<file path="config.mk">
export PLATFORM = ihp-sg13g2
export DESIGN_NAME = i2c_master_read_byte
export DESIGN_NICKNAME = d
export VERILOG_FILES = /design/src/rtl/i2c_master_read_byte.sv
export SDC_FILE = /design/constraint.sdc
export NUM_CORES = 1
export LEC_CHECK = 0
export BUFFER_PORTS_ARGS = -buffer_cell sg13g2_buf_2
export CELL_PAD_IN_SITES_DETAIL_PLACEMENT = 1
export CELL_PAD_IN_SITES_GLOBAL_PLACEMENT = 2
export CORE_AREA = 18 18 81 84
export CTS_BUF_LIST = sg13g2_buf_8
export DETAILED_ROUTE_END_ITERATION = 6
export DIE_AREA = 0 0 99 102
export PLACE_DENSITY = 0.7
export SLEW_MARGIN = 20
export SYNTH_ARGS = -nofsm -noshare
export SYNTH_HDL_FRONTEND = slang
export SYNTH_SLANG_ARGS = --single-unit
</file>
<file path="constraint.sdc">
create_clock -name clock -period 1.1 [get_ports clock]
set_clock_uncertainty 0.15 [all_clocks]
set_input_delay 0.165 -clock clock [delete_from_list [all_inputs] [get_ports clock]]
set_output_delay 0.165 -clock clock [all_outputs]
set_load 0.01 [all_outputs]
</file>
<file path="src/rtl/i2c_master_read_byte.sv">
// I2C master byte receiver: drives 8 SCL pulses, samples SDA at mid-high, MSB first.
// Latency: finish pulses 32*QUARTER+1 cycles after go is sampled; load follows each sample by one cycle.
// Backpressure: none; once started the byte always completes, go is only looked at in IDLE.
module i2c_master_read_byte #(
    parameter int QUARTER = 5
) (
    input  logic clock,
    input  logic reset_n,
    input  logic go,
    output logic finish,
    output logic data,
    output logic load,
    output logic scl,
    input  logic sda
);

    localparam int CW = (QUARTER > 1) ? $clog2(2 * QUARTER) : 1;
    localparam logic [CW-1:0] Q_LAST = CW'(2 * QUARTER - 1);
    localparam logic [CW-1:0] Q_MID  = CW'(QUARTER - 1);
    localparam logic [CW-1:0] Q_ONE  = CW'(1);

    typedef enum logic [1:0] {
        IDLE = 2'd0,
        LOW  = 2'd1,
        HIGH = 2'd2,
        DONE = 2'd3
    } state_t;

    state_t        state, state_nxt;
    logic [2:0]    bit_cnt, bit_cnt_nxt;
    logic [CW-1:0] qcnt, qcnt_nxt;
    logic          scl_nxt, load_nxt, data_nxt, finish_nxt;

    always_ff @(posedge clock or negedge reset_n) begin
        if (!reset_n) begin
            state   <= IDLE;
            bit_cnt <= 3'd0;
            qcnt    <= '0;
            scl     <= 1'b0;
            load    <= 1'b0;
            data    <= 1'b0;
            finish  <= 1'b0;
        end else begin
            state   <= state_nxt;
            bit_cnt <= bit_cnt_nxt;
            qcnt    <= qcnt_nxt;
            scl     <= scl_nxt;
            load    <= load_nxt;
            data    <= data_nxt;
            finish  <= finish_nxt;
        end
    end

    // scl_nxt tracks the state being entered so the registered scl lines up with it.
    always_comb begin
        state_nxt   = state;
        bit_cnt_nxt = bit_cnt;
        qcnt_nxt    = qcnt;
        scl_nxt     = 1'b0;
        load_nxt    = 1'b0;
        data_nxt    = data;
        finish_nxt  = 1'b0;

        case (state)
            IDLE: begin
                if (go) begin
                    state_nxt   = LOW;
                    bit_cnt_nxt = 3'd0;
                    qcnt_nxt    = '0;
                end
            end

            LOW: begin
                if (qcnt == Q_LAST) begin
                    state_nxt = HIGH;
                    qcnt_nxt  = '0;
                    scl_nxt   = 1'b1;
                end else begin
                    qcnt_nxt  = qcnt + Q_ONE;
                end
            end

            HIGH: begin
                scl_nxt = 1'b1;
                if (qcnt == Q_MID) begin
                    load_nxt = 1'b1;
                    data_nxt = sda;
                end
                if (qcnt == Q_LAST) begin
                    qcnt_nxt = '0;
                    scl_nxt  = 1'b0;
                    if (bit_cnt == 3'd7) begin
                        state_nxt = DONE;
                    end else begin
                        bit_cnt_nxt = bit_cnt + 3'd1;
                        state_nxt   = LOW;
                    end
                end else begin
                    qcnt_nxt = qcnt + Q_ONE;
                end
            end

            DONE: begin
                finish_nxt = 1'b1;
                state_nxt  = IDLE;
            end

            default: begin
                state_nxt = IDLE;
            end
        endcase
    end

endmodule

</file>
# Yosys cells after proc, flatten, opt, wreduce, memory -nomap -nowiden

Index checks and enable logic that the tools add are counted.

Register bits: 13
Bits of input ports: 4
Output and inout bits: 4
Word-level logic and storage cells: 45

$add $sub $neg: 2
Eq/ne operators: 10
Muxes and demuxes: 18
Reduce and logical (&&, ||, !) cells: 8

Operator list:

| cell                                                            | number |
|---|---|
| 3-bit two-way mux                                               | 3 |
| 2-bit two-way mux                                               | 4 |
| 4-bit two-way mux                                               | 2 |
| 2-bit != test, second input constant                            | 4 |
| 2-bit case mux with 4 select lines                              | 1 |
| 4-bit case mux with 2 select lines                              | 1 |
| 3-bit case mux with 2 select lines                              | 1 |
| 1-bit two-way mux                                               | 5 |
| 4-bit by 1-bit adder with 4-bit output, second input constant   | 1 |
| 2-bit == test, second input constant                            | 2 |
| 4-bit by 3-bit == test with 1-bit output, second input constant | 1 |
| 4-bit == test, second input constant                            | 1 |
| 2-bit AND reduction                                             | 2 |
| 4-bit AND reduction                                             | 1 |
| 2-bit nonzero test                                              | 2 |
| 3-bit by 1-bit adder with 3-bit output, second input constant   | 1 |
| 3-bit == test, second input constant                            | 1 |
| 3-bit AND reduction                                             | 1 |
| 2-bit by 1-bit == test with 1-bit output, second input constant | 1 |
| 2-bit zero test                                                 | 1 |
| 1-bit case mux with 2 select lines                              | 1 |
| 2-bit OR reduction                                              | 1 |

# Longest topological paths before layout

Gate-level depths: netlist of run 1.

Word-level depth: 4
Depth in mapped cells: 5

# Worst setup path after synthesis of run 1

No wires, ideal clock.

Kind: register to register
Start: register qcnt[0]
End: register scl
Arrival: 0.741 ns
Required time: 0.823 ns
Setup slack: 0.081 ns
Stages on the path, launching flop included: 6
Path buffers: 1
Period minus slack after synthesis: 1.019 ns
Cells stage by stage: dfrbpq_1 -> nor2b_2 -> and2_1 -> buf_8 -> nand3_1 -> o21ai_1

Longest elaborated chain between the ends: 3
Elaborated cells between the ends (all ways): 4
Those cells by class: eq/ne: 1; mux: 3

RTL lines:

| item                                        | line   | source |
|---|---|---|
| from (decl)                                 | 31     | `logic [CW-1:0] qcnt, qcnt_nxt;` |
| from (signal assigned)                      | 46     | `qcnt <= qcnt_nxt;` |
| 4-bit == test *                             | 74, 89 |  |
| 1-bit two-way mux, on equally long branches | 89, 74 |  |
| 1-bit case mux with 2 select lines *        | 64     | `case (state)` |
| net scl_nxt                                 | 32     | `logic scl_nxt, load_nxt, data_nxt, finish_nxt;` |
| to (signal assigned)                        | 47     | `scl <= scl_nxt;` |
| to (decl)                                   | 13     | `output logic scl,` |

Mark *: on every way through the listed nets, which the timed path passes. The rest lies on a longest branch.
A chain may end at the register's enable or synchronous reset.

# Final worst setup path of run 1

Start: register qcnt[3]
End: register bit_cnt[1]

Longest elaborated chain between the ends: 3

RTL lines:

| item                          | line | source |
|---|---|---|
| 4-bit == test                 | 89   | `if (qcnt == Q_LAST) begin` |
| 2-bit != test (no line)       | n/a  |  |
| 4-bit AND reduction (no line) | n/a  |  |
| to (signal assigned)          | 45   | `bit_cnt <= bit_cnt_nxt;` |
| to (decl)                     | 30   | `logic [2:0] bit_cnt, bit_cnt_nxt;` |

Every way passes these cells.

==> metrics.md, run 1 <==
| Metric | Value |
|---|---|
| Yosys cell types | 27 |
| Fin. max-slew vios | 0 |
| Synth warn | 1 |
| Synthesized net count | 85 |
| Max-cap viol count | 0 |
| Fin crit period | 1040 ps |
| H-Tree Depth | 1 |
| Worst path top cell family by delay | simple AND/OR/NAND/NOR gates |
| CTS tree | built |
| Tap cells | 0 |
| Clk root buf | buf_8 |
| Routability cong. | about 0.44 |
| Synthesized flop and latch total | 13 |
| Status | finished, final reports clean |
| Register area share after synthesis | 0.482 |
| Nets | 110 |
| Most Used Layer, Global Route | Metal2 |
| # clock sinks | 13 |
| Wirelength, routed | 2.57 mm |
| Die Y | around 100 um |
| Share of layout cells above drive strength 1 | 0.200 |
| Critical Path End Type | register |
| Syn avg cell area | 16.3 sq um |
| Gate Count Post-Synth | 81 |
| Area share of the largest cell type after synthesis | 0.482 |
| Metal3 Use GR | 0.0557 |
| Area growth syn-to-layout | 17.1% |
| Dpl cells | 97 |
| Setup TNS | 0 ps |
| Max clock buf depth | 2 |
| CP Max Fanout | 5 |
| GRT Metal2 Usage | 0.101 |
| Crit Path Class | register to register |
| Final Setup Violations | 0 |
| Die area | 10100 sq um |
| # DRC | 0 |
| CP Buf/Inv Count | 1 |
| Leakage | around 150 nW |
| Initial Utilization | 0.330 |
| Ports | 8 |
| Hold Crit Class | input pin to register |
| WP data required | 960 ps |
| Ant. Diodes | 0 |
| Vias | 665 |
| Largest cells by area after synthesis | dfrbpq_1, o21ai_1, a21oi_1 |
| Clock slew at reported path FFs | 30 ps |
| First-pass GRT wire length | roughly 4.2 mm |
| Initial antenna violation count | 0 |
| Most frequent cells in the layout | dfrbpq_1, buf_1, o21ai_1 |
| Final Hold Vio Count | 0 |
| Fin cells | 105 |
| DR WL/cell | 24.5 um |
| DRT Pass-1 Iters | 4 |
| CP max-delay cell | dfrbpq_1 |
| Metal2 wire length | roughly 1.5 mm |
| Largest net degree at the start of global routing | 9 |
| Cell Rows | 17 |
| CP most frequent cell | nand3_1 |
| Fmax | between 900 and 1000 MHz |
| Cell taking the most area after synthesis | dfrbpq_1 |
| Port bufs | 7 |
| Measured slew at the worst slew-check pin | 169 ps |
| Metal4 GRT Util | 0 |
| Max-fanout violation count | 0 |
| Via-to-Cell Ratio | 6.33 |
| CP startpoint kind | register |
| Pwr dens | 1220 nW/um^2 |
| Tot GR Track Use | 0.0381 |
| RSZ-0062 raised after global routing | false |
| Routed Antenna Nets | 0 |
| Crit path cell chain | nor2b_2 > buf_1 > nand3_1 > or3_1 > nand3_1 |
| Skew-Pair Late Insertion Delay | about 130 ps |
| DP HPWL | 1.95 mm |
| Core Region | between 4000 and 5000 sq um |
| Hold Buf Count CTS | 0 |
| Metal4 Routed Length | 25 um |
| Metal3 wire len | around 1.1 mm |
| CP arrival | 900 ps |
| Vias in the first global route | 712 |
| Total gr overflow | 0 |
| Syn Std Cell Area | 1320 sq um |
| Peak supply drop | 8.00 mV |
| Die width | 99 um |
| Slew HR | 0.932 |
| CTS Buf Count | 3 |
| DRT iter0 DRCs | 33 |
| Final period util | 0.946 |
| CP peak stage delay | between 200 and 250 ps |
==> cell usage after synthesis <==
library cell,count
inv_1,2
nor2b_2,2
nor4_1,1
a21oi_1,9
nor2b_1,3
and3_1,1
a22oi_1,2
nor3_1,2
or3_1,1
nand2_1,2
nand2b_1,5
nand2b_2,1
nand3_1,9
buf_4,1
nor4_2,1
buf_8,1
and2_1,2
buf_1,1
inv_2,1
nand4_1,2
mux2_1,2
o21ai_1,11
or2_1,1
dfrbpq_1,13
a21o_1,1
a221oi_1,1
nor2_1,3
==> logic make-up (layout without fill, tap and decap cells) <==
family / after synthesis / count (layout) / share of synthesized area
AOI/OAI and AO/OA: 24 / 24 / 0.174
muxes: 2 / 2 / 0.0274
buffers and inverters: 6 / 30 / 0.0480
DFF: 13 / 13 / 0.482
and+or+nand+nor: 36 / 36 / 0.269
==> where the power goes <==
| group | internal, W | total [W] | switching [W] |
|---|---|---|---|
| clock | 0.000204 | 0.000322 | 0.000118 |
| sequential | 0.000868 | 0.000983 | 0.000115 |
| combinational | 0.000282 | 0.000583 | 0.000301 |
| total | 0.00135 | 0.00189 | 0.000534 |
==> worst register-to-register path, delay by kind of cell, from the launching register on <==
family                 cells  stage delay, ps
buffers and inverters      1             100
DFF                        1             220
and+or+nand+nor            4             460
==> what timing repair did <==
action,4_1_cts,5_1_grt
endpoints found under the hold margin,0,0
resized for setup,0,3
endpoints found under the setup margin,0,6
setup buffers,0,4
==> state kept, by name, summed over array words and instances (netlist names) <==
| name | cells |
|---|---|
| qcnt | 4 |
| bit_cnt | 3 |
| state | 2 |
| data | 1 |
| finish | 1 |
| load | 1 |
| scl | 1 |
==> per-stage QoR <==
step / utilization / setup WS, ps / hold WS (ps) / area (sq um) / power (W)
after floorplan: - / 81.0 / 112 / 1320 / 0.00137
after global placement: 0.357 / 37.6 / 149 / 1430 / 0.00153
after detailed placement: 0.357 / 33.0 / 156 / 1430 / 0.00154
after CTS: 0.376 / 21.7 / 76.2 / 1510 / 0.00186
after global routing: 0.386 / 1.47 / 79.4 / 1550 / 0.00201
final: 0.386 / 59.9 / 77.0 / 1550 / 0.00189
==> per-layer routing <==
| metal | up-vias | part of all wire |
|---|---|---|
| Metal1 | 354 | - |
| Metal2 | 303 | 0.57 |
| Metal3 | 8 | 0.42 |
| Metal4 | 0 | 0.0097 |
| Metal5 | - | 0 |
==> final timing paths <==
check | slack (ps) | end | startpoint | cells past startpoint
worst max register to register | 60 | bit_cnt[1] | qcnt[3] | 5
max in group asynchronous | 460 | finish | reset_n | 2
worst min register to register | 160 | bit_cnt[2] | bit_cnt[2] | 2
min in group asynchronous | 140 | qcnt[0] | reset_n | 1
worst max-delay path | 60 | bit_cnt[1] | qcnt[3] | 5
worst min-delay path | 80 | data | sda | 2
==> final cells by class <==
type                    instances  area, sq um
fillers                       296         2460
flip-flops and latches         13          639
multi-input cells              62          624
repair buffers                 23          192
clock buffers                   3         70.8
inverters                       3         18.1
clock inverters                 1         5.44
Power figures use the tool's default switching activity.
==> run 2, diff against run 1 <==
--- a/config.mk
+++ b/config.mk
@@ -12,8 +12,9 @@
 export CTS_BUF_LIST = sg13g2_buf_8
 export DETAILED_ROUTE_END_ITERATION = 6
 export DIE_AREA = 0 0 99 102
-export PLACE_DENSITY = 0.7
+export PLACE_DENSITY_LB_ADDON = 0.15
 export SLEW_MARGIN = 20
 export SYNTH_ARGS = -nofsm -noshare
 export SYNTH_HDL_FRONTEND = slang
 export SYNTH_SLANG_ARGS = --single-unit
+export TNS_END_PERCENT = 10
==> metrics.md, run 2 (synthesis gave the netlist of run 1 again) <==
| Metric | Value |
|---|---|
| Status | finished, final reports clean |
| DRT Pass-1 Iters | 3 (-1) |
| Gates resized, CTS repair | 0 (unchanged) |
| Leakage | 150 nW (-0.92%) |
| Fin crit period | 1020 ps (-17.8 ps) |
| Measured slew at the worst slew-check pin | 161 ps (-8.20 ps) |
| Vias in the first global route | 747 (+4.9%) |
| CTS tree | built |
| Routability cong. | 0.436 (unchanged) |
| Final Setup Violations | 0 (unchanged) |
| Via-to-Cell Ratio | 6.38 (+0.81%) |
| Wirelength, routed | 2.46 mm (-4.4%) |
| R2r setup slk | 80 ps (+20 ps) |
| DR WL/cell | 23.7 um (-3.4%) |
| Die area | 10100 sq um (unchanged) |
| Setup WS pre-CTS | 70.6 ps (+37.6 ps) |
| Sequential share of power | 0.517 (-0.004) |
| Worst path top cell family by delay | simple AND/OR/NAND/NOR gates |
| Core Region | 4010 sq um (unchanged) |
| Die width | 99 um (unchanged) |
| FILL cells | 299 (+1.0%) |
| CP arrival | 880 ps (-20 ps) |
| Setup ws final | 77.7 ps (+17.8 ps) |
| # DRC | 0 (unchanged) |
| Slew HR | 0.936 (+0.00327) |
| Routed Antenna Nets | 0 (unchanged) |
| Dpl cells | 100 (+3.1%) |
| CTS Buf Count | 3 (unchanged) |
| Ports | 8 (unchanged) |
| Fmax | 978 MHz (+1.7%) |
| Reg area | 637 sq um (-0.28%) |
| CP startpoint kind | register |
| Total gr overflow | 0 (unchanged) |
| Crit path cell chain | nand3_1 > buf_1 > nor3_1 > nor3_1 > nand3_1 |
| CP Max Fanout | 6 (+1) |
| Skew-Pair Late Insertion Delay | 130 ps (about the same) |
| Port bufs | 7 (unchanged) |
| Fin cells | 104 (-0.95%) |
| Max-fanout violation count | 0 (unchanged) |
| Share of layout cells above drive strength 1 | 0.202 (+0.00192) |
| Psw | 0.000531 W (-0.51%) |
| First-pass GRT wire length | 4.34 mm (+2.4%) |
| Hold Buf Count CTS | 0 (unchanged) |
| Ant. Diodes | 0 (unchanged) |
| Final Hold Vio Count | 0 (unchanged) |
| Largest net degree at the start of global routing | 9 (unchanged) |
| Clock group share of total power | 0.170 (about the same) |
| CP max-delay cell | dfrbpq_1 |
| Clock slew at reported path FFs | 30 ps (about the same) |
| Peak supply drop | 4.75 mV (-41%) |
| Logic pwr share | 0.313 (+0.004) |
| Initial Utilization | 0.330 (unchanged) |
| Max FFs per register | 4 (unchanged) |
| DP HPWL | 1.94 mm (-0.37%) |
| Clk root buf | buf_8 |
| Pwr dens | 1220 nW/um^2 (+0.26%) |
| Final period util | 0.929 (-0.0162) |
| Fin. max-slew vios | 0 (unchanged) |
| Die Y | 102 um (unchanged) |
| Nets | 109 (-0.91%) |
| WP data required | 960 ps (about the same) |
| RSZ-0062 raised after global routing | false |
| H-Tree Depth | 1 (unchanged) |
| # clock sinks | 13 (unchanged) |
| Biggest regs | qcnt: 4 flops, bit_cnt: 3 flops, state: 2 flops |
| Crit Path Class | register to register |
| Cell Rows | 17 (unchanged) |
| Area growth syn-to-layout | 16.2% |
| Hold WS | 74.1 ps (-2.83 ps) |
| Most common cell after layout, fill and taps aside | dfrbpq_1 |
| Post-CTS Setup Bufs | 0 (unchanged) |
| Hold Crit Class | input pin to register |
| CP peak stage delay | 250 ps (+30 ps) |
| CP Buf/Inv Count | 1 (unchanged) |
| Cell Int Power | 0.00135 W (-0.58%) |
| Setup TNS | 0 ps (unchanged) |
| DRT iter0 DRCs | 36 (+9.1%) |
| Switching share of power | 0.283 (about the same) |
| Biggest register | qcnt |
| Critical Path End Type | register |
| Tap cells | 0 (unchanged) |
| Tot GR Track Use | 0.0396 (+0.00156) |
| Max-cap viol count | 0 (unchanged) |
| Initial antenna violation count | 0 (unchanged) |
| Vias | 664 (-0.15%) |
| Max clock buf depth | 2 (unchanged) |
| Most frequent cells in the layout | dfrbpq_1, buf_2, o21ai_1 |
| Multi-input gate area | 624 sq um (unchanged) |
run 2: cell count changes in the layout (fill, tap and decap cells not counted):
cell      previous run  this run
buf_4                1         0
dfrbpq_2             1         0
buf_2               10        12
dfrbpq_1            12        13
buf_1               12        10
run 2: area by class of cell:
cell class	count	share of cell area
clock inverter	1	0.00354
multi-input combinational	62	0.406
clock buffer	3	0.0460
sequential	13	0.414
inverter	3	0.0118
timing repair buffer	22	0.118
run 2: final timing paths:
| path | startpoint | to | depth (start not counted) |
|---|---|---|---|
| worst max-delay path | qcnt[1] | qcnt[3] | 5 |
| worst min-delay path | sda | data | 2 |
| worst max register to register | qcnt[1] | qcnt[3] | 5 |
| worst min register to register | bit_cnt[2] | bit_cnt[2] | 2 |
| max in group asynchronous | reset_n | scl | 2 |
| min in group asynchronous | reset_n | qcnt[1] | 1 |
run 2: power by group through the flow:
stage,combinational (W),clock [W],sequential [W]
CTS,0.000584,0.000324,0.000971
finish,0.000587,0.000319,0.000970
detailed placement,0.000581,0,0.000976
floorplan,0.000396,0,0.000972
global route,0.000668,0.000348,0.000989
global placement,0.000576,0,0.000977
run 2: metrics by stage:
stage | area, sq um | power [W] | utilization
after floorplan | 1320 | 0.00137 | -
after global placement | 1460 | 0.00155 | 0.363
after detailed placement | 1460 | 0.00156 | 0.363
after CTS | 1530 | 0.00188 | 0.382
after global routing | 1540 | 0.00200 | 0.383
final | 1540 | 0.00188 | 0.383
run 2: per-layer routing:
metal	global-route usage	routed length [um]	vias up
Metal1	-	-	351
Metal2	0.107	1430	307
Metal3	0.0569	991	6
Metal4	0	37	0
Metal5	0	0	-
==> run 3, diff against run 2 <==
--- a/config.mk
+++ b/config.mk
@@ -5,6 +5,7 @@
 export SDC_FILE = /design/constraint.sdc
 export NUM_CORES = 1
 export LEC_CHECK = 0
+export ABC_AREA = 1
 export BUFFER_PORTS_ARGS = -buffer_cell sg13g2_buf_2
 export CELL_PAD_IN_SITES_DETAIL_PLACEMENT = 1
 export CELL_PAD_IN_SITES_GLOBAL_PLACEMENT = 2
==> metrics.md, run 3 <==
| Metric | Value |
|---|---|
| Cells on worst reg2reg path | 7 (+2) |
| Final period util | 0.914 (-0.0151) |
| Post-synth top cells | nand2_1, dfrbpq_1, nor2_1, nand3_1, inv_1 |
| Metal4 Routed Length | 0 um (-100%) |
| Routability cong. | 0.458 (+5.3%) |
| CP arrival | 870 ps (about the same) |
| Max-fanout violation count | 0 (unchanged) |
| CTS tree | built |
| Vias | 517 (-22%) |
| Tap cells | 0 (unchanged) |
| Most common cell after layout, fill and taps aside | nand2_1 |
| DRT iter0 DRCs | 12 (-67%) |
| Clock group share of total power | 0.179 (+0.009) |
| Gate Count Post-Synth | 80 (-1.2%) |
| Peak supply drop | 7.55 mV (+59%) |
| Syn Std Cell Area | 1210 sq um (-8.5%) |
| Setup TNS | 0 ps (unchanged) |
| Clk root buf | buf_8 |
| Largest net degree at the start of global routing | 9 (unchanged) |
| Largest cells by area after synthesis | dfrbpq_1, nand2_1, nand3_1 |
| Cell Rows | 17 (unchanged) |
| H-Tree Depth | 1 (unchanged) |
| Status | finished, final reports clean |
| Critical Path End Type | register |
| Sequential share of power | 0.549 (+0.032) |
| Fin area | 1390 sq um (-9.7%) |
| Dpl cell area | 1280 sq um (-12%) |
| Die Y | 102 um (unchanged) |
| Hold Crit Class | input pin to register |
| Max FFs per register | 4 (unchanged) |
| Fin crit period | 1010 ps (-16.6 ps) |
| CP startpoint kind | register |
| Nets | 100 (-8.3%) |
| Synthesized flop and latch total | 13 (unchanged) |
| DR WL/cell | 20.9 um (-12%) |
| DP HPWL | 1.52 mm (-22%) |
| Measured slew at the worst slew-check pin | 142 ps (-19.2 ps) |
| Yosys cell types | 18 (-33%) |
| Crit path cell chain | inv_4 > nor2_2 > buf_2 > a21oi_2 > buf_1 > nand2_1 > nand2_1 |
| Psw | 0.000505 W (-4.8%) |
| Share of layout cells above drive strength 1 | 0.295 (+0.0928) |
| Core Region | 4010 sq um (unchanged) |
| CP peak stage delay | 220 ps (-30 ps) |
| Skew-Pair Late Insertion Delay | 130 ps (about the same) |
| Setup ws final | 94.2 ps (+16.6 ps) |
| Tot GR Track Use | 0.0336 (-0.00605) |
| RSZ-0062 raised after global routing | false |
| Max clock buf depth | 2 (unchanged) |
| Pwr dens | 1290 nW/um^2 (+5.8%) |
| # clock sinks | 13 (unchanged) |
| Metal2 wire length | 1.10 mm (-23%) |
| WP data required | 960 ps (about the same) |
| Total gr overflow | 0 (unchanged) |
| Worst Hold Path Cells | 2 (unchanged) |
| Leakage | 161 nW (+7.0%) |
| First-pass GRT wire length | 3.48 mm (-20%) |
| Setup WS pre-CTS | 69.7 ps (-0.866 ps) |
| Logic pwr share | 0.272 (-0.041) |
| Ant. Diodes | 0 (unchanged) |
| CP most frequent cell | nand2_1 |
| Cell taking the most area after synthesis | dfrbpq_1 |
| Port bufs | 7 (unchanged) |
| Synth warn | 1 (unchanged) |
| Area growth syn-to-layout | 14.7% |
| Switching share of power | 0.282 (-0.00110) |
| CP max-delay cell | dfrbpq_1 |
| Routed Antenna Nets | 0 (unchanged) |
| Cell Int Power | 0.00129 W (-4.3%) |
| Biggest regs | qcnt: 4 flops, bit_cnt: 3 flops, state: 2 flops |
| Crit Path Class | register to register |
| Max-cap viol count | 0 (unchanged) |
| Final Hold Vio Count | 0 (unchanged) |
| Final Setup Violations | 0 (unchanged) |
| Register area share after synthesis | 0.526 (+0.0447) |
| Fin. max-slew vios | 0 (unchanged) |
| Hold EP | data |
| CP Max Fanout | 6 (unchanged) |
| Slew HR | 0.943 (+0.00765) |
| Syn avg cell area | 15.1 sq um (-7.4%) |
| Hold WS | 79.5 ps (+5.37 ps) |
| Clock slew at reported path FFs | 30 ps (about the same) |
| Fmax | 994 MHz (+1.6%) |
| Via-to-Cell Ratio | 5.44 (-15%) |
| Biggest register | qcnt |
| Worst r2r src | state[1] |
| Top-count cell post-synth | nand2_1 |
| Metal3 wire len | 888 um (-10%) |
| R2r setup slk | 90 ps (+20 ps) |
| Reg-to-reg endpoint | state[0] |
| Die width | 99 um (unchanged) |
| # DRC | 0 (unchanged) |
| Vias in the first global route | 599 (-20%) |
| Area share of the largest cell type after synthesis | 0.526 (+0.0447) |
| Initial Utilization | 0.302 (-0.0281) |
| Synth Flop Type | dfrbpq_1 |
| DRT Pass-1 Iters | 3 (unchanged) |
| Min-delay src | sda |
| Wirelength, routed | 1.99 mm (-19%) |
| Most frequent cells in the layout | nand2_1, nor2_1, dfrbpq_1 |
| Die area | 10100 sq um (unchanged) |
| Initial antenna violation count | 0 (unchanged) |
| Ports | 8 (unchanged) |
| CTS Buf Count | 3 (unchanged) |
| Synthesized net count | 84 (-1.2%) |
run 3: changes by cell type in the layout (fill, tap and decap cells not counted), sizes merged, moves of 5 or more:
cell    delta
buf       -11
o21ai      -8
nor2      +13
nor2b      -5
nand2b     -6
inv        +7
a21oi      -6
nand2     +19
run 3: metrics by stage:
step           total power, W  std cells   util
2_1_floorplan         0.00131         80      -
3_3_place_gp          0.00147         88  0.320
3_5_place_dp          0.00146         88  0.320
4_1_cts               0.00179         92  0.339
5_1_grt               0.00193         95  0.346
6_report              0.00179         95  0.346
run 3: area by class of cell:
cell class                      instances  area [sq um]
Fill cell                             295          2620
Sequential cell                        13           642
Clock inverter                          1          5.44
Clock buffer                            3          70.8
Timing Repair Buffer                   11          96.2
Inverter                               10          63.5
Multi-Input combinational cell         57           510
run 3: what timing repair did:
item                       4_1_cts  5_1_grt
setup endpoints to repair        0        4
gates resized for setup          0        3
setup buffers                    0        3
hold endpoints to repair         0        0
hold buffers                     0        0
run 3: cells by family (layout without fill, tap and decap cells):
group	after synthesis	after routing	share of synthesized area
AND/OR/NAND/NOR	47	47	0.324
flip-flops	13	13	0.526
buffers and inverters	10	25	0.0525
AO/OA/AOI/OAI	7	7	0.0584
XOR/XNOR	2	2	0.0240
multiplexers	1	1	0.0150
run 3: worst max-delay path by stage:
stage	endpoint	slack [ps]	depth (start not counted)	start
after floorplan	bit_cnt[0]	200	8	state[1]
after CTS	bit_cnt[1]	60	7	qcnt[3]
final	state[0]	90	7	state[1]
after detailed placement	bit_cnt[2]	70	8	state[1]
after global routing	bit_cnt[1]	5	7	qcnt[3]
after global placement	bit_cnt[2]	50	7	qcnt[3]
run 3: power groups by stage:
stage,Sequential [W],Combinational [W],Clock (W)
6_report,0.000985,0.000487,0.000321
5_1_grt,0.00100,0.000576,0.000352
4_1_cts,0.000979,0.000481,0.000331
3_5_place_dp,0.000987,0.000470,0
3_3_place_gp,0.000983,0.000487,0
2_1_floorplan,0.000971,0.000341,0
run 3: routing by layer:
layer,track usage,part of all wire,up-vias
Metal1,-,-,296
Metal2,0.0884,0.55,221
Metal3,0.0498,0.45,0
Metal4,0,0,0
Metal5,0,0,-
run 3: worst max-delay path, delay by kind of cell, from the launching register on:
family                 cells  cell delay (ps)
AOI/OAI and AO/OA          1              100
buffers and inverters      3              240
DFF                        1              220
and+or+nand+nor            3              170
